===== config.mk =====
export PLATFORM = asap7
export DESIGN_NAME = pwm_capture
export DESIGN_NICKNAME = d
export VERILOG_FILES = /design/src/rtl/pwm_pkg.sv /design/src/rtl/sync_edge.sv /design/src/rtl/pwm_capture.sv
export SDC_FILE = /design/constraint.sdc
export NUM_CORES = 1
export LEC_CHECK = 0
export ABC_CLOCK_PERIOD_IN_PS = 480
export BUFFER_PORTS_ARGS = -buffer_cell BUFx2_ASAP7_75t_R
export CELL_PAD_IN_SITES_DETAIL_PLACEMENT = 1
export CELL_PAD_IN_SITES_GLOBAL_PLACEMENT = 2
export CORE_MARGIN = 1
export CORE_UTILIZATION = 44
export CORNER = BC
export DETAILED_ROUTE_END_ITERATION = 6
export GPL_TIMING_DRIVEN = 0
export HOLD_SLACK_MARGIN = 12.0
export PLACE_DENSITY_LB_ADDON = 0.1
export SLEW_MARGIN = 25
export SYNTH_ARGS = -nofsm -noshare
export SYNTH_HDL_FRONTEND = slang
export SYNTH_SLANG_ARGS = --single-unit

===== constraint.sdc =====
# times in ps, capacitances in fF
create_clock -name clk_in -period 480 [get_ports clk_in]
set_input_delay 24 -clock clk_in [delete_from_list [all_inputs] [get_ports clk_in]]
set_output_delay 24 -clock clk_in [all_outputs]
set_load 2 [all_outputs]

===== src/rtl/pwm_pkg.sv =====
// Shared constants and state encoding for the PWM generator/capture pair.
// PWM_PERIOD matches the generator so loopback readings can be compared directly.
package pwm_pkg;

  localparam int CNT_W      = 13;
  localparam int PWM_PERIOD = 5000;

  typedef enum logic [1:0] {
    IDLE = 2'd0,
    HIGH = 2'd1,
    LOW  = 2'd2
  } capState_e;

endpackage


===== src/rtl/sync_edge.sv =====
// Multi-flop synchronizer for an asynchronous pin, followed by a rise/fall detector
// on the synchronized level. Reusable for any slow external input.
module sync_edge #(
  parameter int SYNC_STAGES = 2
) (
  input  logic clk_in,
  input  logic rst,
  input  logic sig_i,
  output logic s_o,
  output logic rise_o,
  output logic fall_o
);

  logic [SYNC_STAGES-1:0] sync_q;
  logic                   sDly_q;

  always_ff @(posedge clk_in or posedge rst) begin
    if (rst) begin
      sync_q <= '0;
      sDly_q <= 1'b0;
    end else begin
      sync_q <= {sync_q[SYNC_STAGES-2:0], sig_i};
      sDly_q <= sync_q[SYNC_STAGES-1];
    end
  end

  assign s_o    = sync_q[SYNC_STAGES-1];
  assign rise_o = s_o & ~sDly_q;
  assign fall_o = ~s_o & sDly_q;

endmodule


===== src/rtl/pwm_capture.sv =====
// Measures high time and rising-to-rising period of an external PWM line in clk_in
// cycles, and flags the signal as lost when an expected edge does not arrive in time.
module pwm_capture #(
  parameter int CNT_W       = pwm_pkg::CNT_W,
  parameter int TIMEOUT     = 8191,
  parameter int SYNC_STAGES = 2
) (
  input  logic             clk_in,
  input  logic             rst,
  input  logic             pwm_in,
  output logic [CNT_W-1:0] duty_cnt,
  output logic [CNT_W-1:0] period_cnt,
  output logic             meas_valid,
  output logic             sig_lost,
  output logic             stuck_level
);

  import pwm_pkg::*;

  localparam logic [CNT_W-1:0] TIMEOUT_C = CNT_W'(TIMEOUT);
  localparam logic [CNT_W-1:0] ONE_C     = CNT_W'(1);

  logic sLevel, rise, fall;

  sync_edge #(.SYNC_STAGES(SYNC_STAGES)) u_sync (
    .clk_in (clk_in),
    .rst    (rst),
    .sig_i  (pwm_in),
    .s_o    (sLevel),
    .rise_o (rise),
    .fall_o (fall)
  );

  capState_e        state_q;
  logic [CNT_W-1:0] cnt_q, cnt_d, hiLen_q, duty_q, period_q;
  logic             valid_q, lost_q, stuck_q;

  // Counter saturates at the timeout value so a dead line can never wrap into a fake edge.
  assign cnt_d = (cnt_q == TIMEOUT_C) ? cnt_q : cnt_q + ONE_C;

  always_ff @(posedge clk_in or posedge rst) begin
    if (rst) begin
      state_q  <= IDLE;
      cnt_q    <= '0;
      hiLen_q  <= '0;
      duty_q   <= '0;
      period_q <= '0;
      valid_q  <= 1'b0;
      lost_q   <= 1'b1;
      stuck_q  <= 1'b0;
    end else begin
      valid_q <= 1'b0;
      case (state_q)
        IDLE: begin
          cnt_q <= '0;
          if (rise) begin
            cnt_q   <= ONE_C;
            state_q <= HIGH;
          end
        end
        HIGH: begin
          if (fall) begin
            hiLen_q <= cnt_q;
            cnt_q   <= cnt_d;
            state_q <= LOW;
          end else if (cnt_q == TIMEOUT_C) begin
            cnt_q   <= '0;
            lost_q  <= 1'b1;
            stuck_q <= sLevel;
            state_q <= IDLE;
          end else begin
            cnt_q <= cnt_d;
          end
        end
        LOW: begin
          // An edge arriving on the timeout cycle still counts as a normal transition.
          if (rise) begin
            period_q <= cnt_q;
            duty_q   <= hiLen_q;
            valid_q  <= 1'b1;
            lost_q   <= 1'b0;
            cnt_q    <= ONE_C;
            state_q  <= HIGH;
          end else if (cnt_q == TIMEOUT_C) begin
            cnt_q   <= '0;
            lost_q  <= 1'b1;
            stuck_q <= sLevel;
            state_q <= IDLE;
          end else begin
            cnt_q <= cnt_d;
          end
        end
        default: begin
          cnt_q   <= '0;
          state_q <= IDLE;
        end
      endcase
    end
  end

  assign duty_cnt    = duty_q;
  assign period_cnt  = period_q;
  assign meas_valid  = valid_q;
  assign sig_lost    = lost_q;
  assign stuck_level = stuck_q;

endmodule

==> flow_summary_export.csv, run 1 <==
group,metric,value,unit
status,status,"finished clean",
cts,cts_resized,0,
setup_path,crit_required,512,ps
synth,ys.flop_type,"DFFASRHQNx1",
cts,insertion_delay,45,ps
global_route,grt_pass1_vias,2576,
timing,drv_slew,0,
setup_path,crit_path_end,"cnt_q[10]",
synth,yosys_warnings,1,
final_layout,layout-drive-gt1-share,37.2,%
synth,ys_seq_elements,60,
synth,yosys.area.top_type,"DFFASRHQNx1",
synth,synth_comb_area_leader,"compound AO/OA/AOI/OAI gates",
timing,skew,4.02,ps
routing,m3_length,369,microns
placement,io_buffers,31,
cts,cts_tree,"done",
setup_path,reg2reg_from,"cnt_q[2]",
setup_path,reg2reg_depth,5,
timing,period_needed,208,ps
final_layout,nNetsFinal,370,
setup_path,crit_path_start_kind,"flip-flop",
synth,avgSynthCellArea,0.158,sq um
floorplanning,rows,35,
synth,yosysMostFrequentCell,"DFFASRHQNx1",
setup_path,startpoint,"cnt_q[2]",
floorplanning,initial_core_util,44.9,%
routing,firstDrtPassIters,3,
floorplanning,die_w,11.6,microns
synth,seq_area_frac_synth,56.4,%
routing,via_count,2568,
floorplanning,ioPinCount,32,
placement,gp_congestion,0.505,
timing,fin_ws,272,ps
routing,wl_m4,40,microns
routing,wl,749,microns
synth,syn_area,40.4,sq um
final_layout,antennaDiodeCount,0,
routing,drt_iter0_drc,74,
placement,pre_cts_ws,276,ps
synth,yosysUniqueCellTypes,30,
setup_path,critPathKind,"reg -> reg",
synth,syn_inst,256,
power_and_ir_drop,p_leak,23.6,nW
floorplanning,fp.dieArea,134,sq um
setup_path,reg2reg_slack,272,ps
timing,setup_violations,0,
final_layout,area_delta_synth_final,24.2,%
routing,routed_via_density,5.82,
hold_path,hold_class,"in -> reg",
floorplanning,die_y,11.6,microns
power_and_ir_drop,finalPower,0.000702,W
cts,cts.clk_slew.worst_paths,22,ps
final_layout,fin_util,55.8,%
timing,rsz0062_at_grt,"no",
setup_path,cp.arrival,240,ps
synth,synthSimpleGateAreaFrac,16.0,%
routing,wl_per_cell,1.70,microns
timing,tightest_slew,62.3,ps
routing,wl_m2,315,microns
synth,synth_xor_area_share,2.78,%
synth,synthArstFlopShare,100,%
power_and_ir_drop,ir_drop,3570,uV
synth,synth_commonest_cells,"DFFASRHQNx1 (60), INVx1 (37), OA21x2 (34)",
timing,post-route-period-util,43.4,%
global_route,grt_max_degree,24,
synth,synth_top_area_share,56.4,%
cts,htree_levels,3,
timing,hold_viol_final,0,
timing,fmax,4810,MHz
cts,cts_root_buffer,"BUFx2",
global_route,overflow,0,
routing,drc,0,
cts,cts_inserted_buffers,9,
synth,synth_compound_area_share,17.6,%
power_and_ir_drop,power.density,14000,nW/um^2
cts,clock_sinks,60,
flow_run,drv_cap,0,
synth,synth_area_leaders,"DFFASRHQNx1 (56%), OA21x2 (8.6%), NAND2x1 (6.7%), INVx1 (4.0%), AOI21x1 (3.8%)",
floorplanning,core,89.8,sq um
cts,cts_buffer_depth,2,
global_route,grt_usage,7.37,%
setup_path,worst_r2r_endpoint,"cnt_q[10]",
routing,drtAntennaViolNets,0,
timing,relSlewSlack,80.5,%
setup_path,worstPathMaxFanout,8,
placement,hpwl,545,microns
setup_path,endpoint_kind,"flip-flop",
synth,synthAdderAreaFrac,0,%
global_route,grt_pass1_wl,1260,microns
timing,setup-tns-final,0,ps
power by group:
part	switching, W	total, W	internal, W	leakage (nW)
clock network	0.0000710	0.000145	0.0000740	1.28
logic	0.000123	0.000249	0.000126	15.5
registers	0.0000406	0.000308	0.000268	6.77
total	0.000234	0.000702	0.000468	23.6
per-layer routing:
metal / vias to the layer above / GRT usage [%] / share of wire (%)
M7: - / 0 / 0
M6: 0 / 0 / 0
M5: 0 / 2.19 / 3.1
M4: 27 / 2.44 / 5.3
M3: 99 / 14.5 / 49
M2: 1450 / 17.2 / 42
M1: 992 / - / -
metrics by stage:
| stage | hold slack (ps) | cells | area (sq um) |
|---|---|---|---|
| 4_1_cts | 12.4 | 440 | 50.1 |
| 3_3_place_gp | 25.1 | 416 | 47.2 |
| 2_1_floorplan | 14.0 | 315 | 42.9 |
| 3_5_place_dp | 25.2 | 418 | 47.9 |
| 6_report | 24.3 | 441 | 50.1 |
| 5_1_grt | 21.8 | 441 | 50.1 |
worst min path at each step:
| stage | cells past startpoint | to | start |
|---|---|---|---|
| finish | 5 | u_sync.sync_q[0] | pwm_in |
| global route | 5 | u_sync.sync_q[0] | pwm_in |
| global placement | 1 | u_sync.sync_q[0] | pwm_in |
| detailed placement | 1 | u_sync.sync_q[0] | pwm_in |
| floorplan | 0 | u_sync.sync_q[0] | pwm_in |
| CTS | 4 | period_cnt[0] | rst |
state kept, by name, indices dropped and copies added (netlist names):
register,count
u_sync.sync_q,2
stuck_level,1
hiLen_q,13
period_cnt,13
state_q,2
sig_lost,1
meas_valid,1
duty_cnt,13
u_sync.sDly_q,1
cnt_q,13
critical path, stage by stage (launching register included):
cell         delay [ps]
DFFASRHQNx1          62
OR5x1                40
BUFx6f               17
OR4x1                33
XOR2x2               27
OA21x2               15
what timing repair did:
action                    4_1_cts  5_1_grt
setup buffers                   0        0
hold buffers                    7        1
hold endpoints to repair       16        9
cell families after synthesis:
| group | Yosys count |
|---|---|
| and+or+nand+nor | 70 |
| other | 1 |
| buffers and inverters | 52 |
| DFF | 60 |
| xor gates and xnor gates | 7 |
| AOI/OAI and AO/OA | 66 |
cell type report:
| cell class | count | area [sq um] |
|---|---|---|
| fillers | 651 | 39.7 |
| flip-flops and latches | 60 | 22.7 |
| multi-input cells | 143 | 14.7 |
| repair buffers | 41 | 3.48 |
| tie cells | 60 | 2.62 |
| well taps | 70 | 2.04 |
| inverters | 38 | 1.69 |
| clock buffers | 13 | 1.47 |
| plain buffers | 14 | 1.21 |
| clock inverters | 2 | 0.175 |
layout by cell type, fill, tap and decap left out, drive strengths merged:
master / n
AO22: 1
AO32: 1
OAI21: 5
DFFASRHQN: 60
AOI21: 13
NOR2: 4
OA211: 4
AND3: 1
TIEHI: 60
OR4: 6
INV: 40
AO221: 1
OR2: 2
AND2: 14
OA21: 34
XNOR2: 1
OR5: 3
NAND2: 31
AO33: 1
AO21: 6
AND4: 4
OR3: 5
BUF: 68
XOR2: 6
Note: power is estimated with default switching activity, not from simulation.
==> run 2: changes to the inputs <==
ABC_CLOCK_PERIOD_IN_PS = 210   (was 480)
CORE_UTILIZATION = 41   (was 44)
clock period = 210 ps   (was 480 ps; I/O delays follow)
==> flow_summary_export.csv, run 2 (synthesized netlist as in run 1, its figures left out) <==
group,metric,value,unit
cts,clock_sinks,60,
hold_path,hold_class,"in -> async",
power_and_ir_drop,power.share.clock,20.7,%
final_layout,design_area,50.0,sq um
cts,cts_buffer_depth,2,
timing,fmax,4880,MHz
final_layout,area_delta_synth_final,24.0,%
placement,hpwl,539,microns
cts,cts_root_buffer,"BUFx2",
global_route,overflow,0,
routing,wl,728,microns
final_layout,layout_commonest_cell,"BUFx2",
power_and_ir_drop,power.internal,0.00107,W
power_and_ir_drop,power_switching,0.000530,W
setup_path,critPathKind,"reg -> reg",
routing,drt_iter0_drc,56,
timing,hold_slack,22.5,ps
routing,firstDrtPassIters,6,
final_layout,antennaDiodeCount,0,
final_layout,n_fill_cell,685,
floorplanning,ioPinCount,32,
power_and_ir_drop,netSwitchingFraction,33.1,%
setup_path,crit_required,242,ps
timing,setup_violations,0,
status,status,"finished clean",
timing,period_needed,205,ps
setup_path,worstPathMaxFanout,8,
global_route,grt_pass1_vias,2519,
floorplanning,fp.dieArea,142,sq um
power_and_ir_drop,combinationalPowerShare,35.3,%
floorplanning,initial_core_util,42.0,%
floorplanning,core,96.1,sq um
power_and_ir_drop,power.density,31900,nW/um^2
timing,skew,3.51,ps
power_and_ir_drop,ir_drop,7810,uV
placement,place_area,47.6,sq um
setup_path,crit_path_start_kind,"flip-flop",
power_and_ir_drop,p_leak,23.3,nW
timing,relSlewSlack,81.0,%
routing,routed_via_density,5.84,
routing,wl_m2,304,microns
setup_path,worst_r2r_endpoint,"cnt_q[3]",
flow_run,drv_cap,0,
routing,drc,0,
final_layout,nNetsFinal,371,
setup_path,cp.arrival,237,ps
timing,tightest_slew,60.9,ps
timing,drv_slew,0,
final_layout,multi_input_area,14.7,sq um
global_route,grt_pass1_wl,1200,microns
cts,htree_levels,3,
routing,top_layer,"M5",
global_route,grt_usage,6.78,%
placement,gp_congestion,0.505,
setup_path,reg2reg_slack,5,ps
timing,hold_viol_final,0,
routing,wl_m4,41,microns
placement,io_buffers,31,
floorplanning,rows,36,
final_layout,seqCellArea,22.7,sq um
final_layout,layout-drive-gt1-share,37.8,%
final_layout,mostFrequentLayoutCells,"BUFx2 (63), DFFASRHQNx1 (60), TIEHIx1 (60)",
timing,rsz0062_at_grt,"no",
timing,setup-tns-final,0,ps
floorplanning,die_y,11.9,microns
routing,m3_length,350,microns
routing,via_count,2601,
routing,wl_per_cell,1.64,microns
cts,cts_tree,"done",
setup_path,reg2reg_from,"cnt_q[2]",
cts,cts.clk_slew.worst_paths,24,ps
setup_path,endpoint_kind,"flip-flop",
cts,cts_inserted_buffers,9,
routing,drtAntennaViolNets,0,
global_route,grt_max_degree,31,
setup_path,reg2reg_depth,5,
power_and_ir_drop,p_seq_share,44.0,%
floorplanning,die_w,11.9,microns
cts,insertion_delay,44,ps
timing,post-route-period-util,97.6,%
[run 2: how the worst max path moves through the flow]
stage	cells after the start	start	end	slack, ps
global placement	2	rst	sig_lost	-7
floorplan	5	cnt_q[2]	cnt_q[10]	18
global route	5	cnt_q[2]	cnt_q[3]	2
finish	5	cnt_q[2]	cnt_q[3]	5
CTS	6	state_q[0]	period_cnt[12]	2
detailed placement	6	state_q[0]	period_cnt[12]	4
[run 2: worst max-delay path: stages (launching register included)]
cell	delay [ps]
DFFASRHQNx1	61
OR5x1	39
BUFx6f	17
OR3x2	34
NOR2x2	18
OA21x2	20
[run 2: per-layer routing]
layer / track usage (%) / vias up
M5: 2.73 / 0
M6: 0 / 0
M3: 13.3 / 96
M2: 15.4 / 1480
M1: - / 995
M7: 0 / -
M4: 1.91 / 30
[run 2: stage by stage]
step	util [%]	worst slack (ps)	power (W)	instances
finish	52.1	4.99	0.00160	445
global route	52.1	2.38	0.00166	445
CTS	52.1	2.31	0.00161	445
detailed placement	49.6	4.39	0.00129	419
global placement	49.2	-7.17	0.00128	418
floorplan	-	17.6	0.00113	315
[run 2: final cells by class]
cell class	instances	area share, %
timing repair buffer	42	6.61
tap	72	4.20
tie	60	5.24
buffer	14	2.42
inverter	38	3.41
sequential	60	45.5
clock inverter	2	0.321
clock buffer	14	3.00
multi-input combinational	143	29.3
[run 2: power groups by stage]
stage          Combinational [W]  Clock, W  Sequential, W
2_1_floorplan           0.000422         0       0.000707
3_3_place_gp            0.000561         0       0.000717
3_5_place_dp            0.000568         0       0.000718
4_1_cts                 0.000574  0.000333       0.000705
5_1_grt                 0.000599  0.000345       0.000713
6_report                0.000564  0.000331       0.000703
[run 2: repair_timing]
item	in CTS	in global routing
gates resized for setup	0	1
hold endpoints to repair	31	0
setup endpoints to repair	0	23
hold buffers	10	0
setup buffers	0	0
==> run 3: changes to the inputs <==
ABC_CLOCK_PERIOD_IN_PS = 165   (was 210)
CORE_UTILIZATION = 37   (was 41)
clock period = 165 ps   (was 210 ps; I/O delays follow)
==> flow_summary_export.csv, run 3 (synthesized netlist as in run 1, its figures left out) <==
group,metric,value,unit
timing,fin_ws,-19.0,ps
status,violations,"negative setup slack",
timing,relSlewSlack,35.3,%
setup_path,path_buf_inv,1,
global_route,grt_usage,7.42,%
routing,via_count,2853,
cts,cts_tree,"done",
setup_path,slowest_delay,45,ps
cts,insertion_delay,46,ps
setup_path,worstPathMaxFanout,8,
setup_path,worst_r2r_endpoint,"cnt_q[6]",
status,status,"finished with violations",
routing,wl_per_cell,1.81,microns
global_route,grt_pass1_wl,1410,microns
timing,post-route-period-util,111,%
routing,routed_via_density,5.88,
global_route,overflow,0,
cts,cts_root_buffer,"BUFx2",
setup_path,critPathKind,"reg -> reg",
global_route,grt_pass1_vias,2795,
setup_path,cp.arrival,217,ps
setup_path,reg2reg_depth,5,
flow_run,drv_cap,0,
global_route,grt_max_degree,61,
placement,gp_congestion,0.511,
routing,wl,876,microns
power_and_ir_drop,power.density,38800,nW/um^2
floorplanning,ioPinCount,32,
final_layout,mostFrequentLayoutCells,"DFFASRHQNx1 (60), TIEHIx1 (60), BUFx2 (47)",
cts,cts_inserted_buffers,9,
setup_path,endpoint_kind,"flip-flop",
routing,drt_iter0_drc,57,
placement,place_area,47.9,sq um
cts,cts.clk_slew.worst_paths,23,ps
final_layout,antennaDiodeCount,0,
timing,tightest_slew,207,ps
final_layout,fin_util,51.4,%
final_layout,design_area,54.7,sq um
routing,drtAntennaViolNets,0,
timing,setup_violations,41,
floorplanning,rows,38,
timing,period_needed,184,ps
cts,cts_buffer_depth,2,
final_layout,nNetsFinal,407,
timing,rsz0062_at_grt,"yes",
placement,io_buffers,31,
hold_path,hold_class,"in -> async",
floorplanning,fp.dieArea,155,sq um
routing,firstDrtPassIters,2,
setup_path,critical_path.top_delay_family,"simple AND/OR/NAND/NOR gates",
floorplanning,initial_core_util,37.9,%
final_layout,n_fill_cell,728,
cts,clock_sinks,60,
setup_path,crit_path_start_kind,"flip-flop",
timing,skew,3.95,ps
final_layout,area_delta_synth_final,35.6,%
setup_path,crit_chain,"BUFx6f > OR5x2 > OR3x2 > NOR2x2 > OA21x2",
setup_path,crit_required,198,ps
power_and_ir_drop,p_leak,30.4,nW
setup_path,reg2reg_from,"cnt_q[8]",
timing,fmax,5440,MHz
cts,htree_levels,3,
floorplanning,die_w,12.4,microns
timing,drv_slew,0,
final_layout,layout-drive-gt1-share,46.2,%
routing,drc,0,
setup_path,slowest_stage,"DFFASRHQNx1",
power_and_ir_drop,ir_drop,12200,uV
floorplanning,core,106,sq um
timing,hold_viol_final,0,
placement,hpwl,536,microns
floorplanning,die_y,12.4,microns
setup_path,reg2reg_slack,-19,ps
run 3: cell types whose count changed in the layout (fill, tap and decap cells not counted), sizes merged:
cell	delta
BUF	+35
INV	+1
run 3: timing repair:
action	CTS	global route
gates cloned	7	0
hold endpoints to repair	25	0
pin swaps	13	12
gates resized for setup	34	9
endpoints found under the setup margin	55	54
hold buffers	6	0
setup buffers	25	12
run 3: routing by layer:
layer | up-vias | routed length, microns | GRT usage (%)
M1 | 1067 | - | -
M2 | 1649 | 363 | 16.8
M3 | 100 | 433 | 14.9
M4 | 37 | 42 | 1.58
M5 | 0 | 36 | 3.24
M6 | 0 | 0 | 0
M7 | - | 0 | 0
run 3: area by class of cell:
class / count / area [sq um] / area share [%]
flip-flops and latches: 60 / 22.7 / 41.6
multi-input cells: 143 / 15.2 / 27.7
repair buffers: 80 / 6.90 / 12.6
tie cells: 60 / 2.62 / 4.80
well taps: 76 / 2.22 / 4.05
inverters: 38 / 1.76 / 3.22
clock buffers: 14 / 1.59 / 2.90
plain buffers: 11 / 1.47 / 2.69
clock inverters: 2 / 0.160 / 0.293
repair inverters: 1 / 0.0875 / 0.160
run 3: power by group:
group          switching [W]  internal, W
clock network       0.000207     0.000228
logic               0.000380     0.000407
registers           0.000123     0.000780
run 3: how the worst max path moves through the flow:
stage                         from   endpoint  slack, ps  depth (start not counted)
after global placement    cnt_q[2]   cnt_q[3]        -36                          5
after CTS                 cnt_q[0]   cnt_q[6]        -27                          6
after floorplan           cnt_q[1]  cnt_q[10]        -22                          6
final                     cnt_q[8]   cnt_q[6]        -19                          5
after global routing      cnt_q[0]   cnt_q[6]        -23                          4
after detailed placement  cnt_q[2]   cnt_q[3]        -37                          5
run 3: worst register-to-register path, delay by kind of cell (launching register included):
kind | cells | stage delay, ps
and+or+nand+nor | 3 | 90
AOI/OAI and AO/OA | 1 | 21
DFF | 1 | 45
buffers and inverters | 1 | 16
run 3: metrics by stage:
step / hold WS [ps] / power (W) / std cells / TNS [ps] / setup slack (ps)
6_report: 13.9 / 0.00213 / 485 / -422 / -19.0
5_1_grt: 14.5 / 0.00221 / 485 / -627 / -23.1
4_1_cts: 16.9 / 0.00215 / 476 / -466 / -27.2
3_5_place_dp: 9.53 / 0.00164 / 422 / -989 / -37.1
3_3_place_gp: 9.39 / 0.00164 / 422 / -931 / -35.8
2_1_floorplan: -1.72 / 0.00144 / 315 / -267 / -22.3
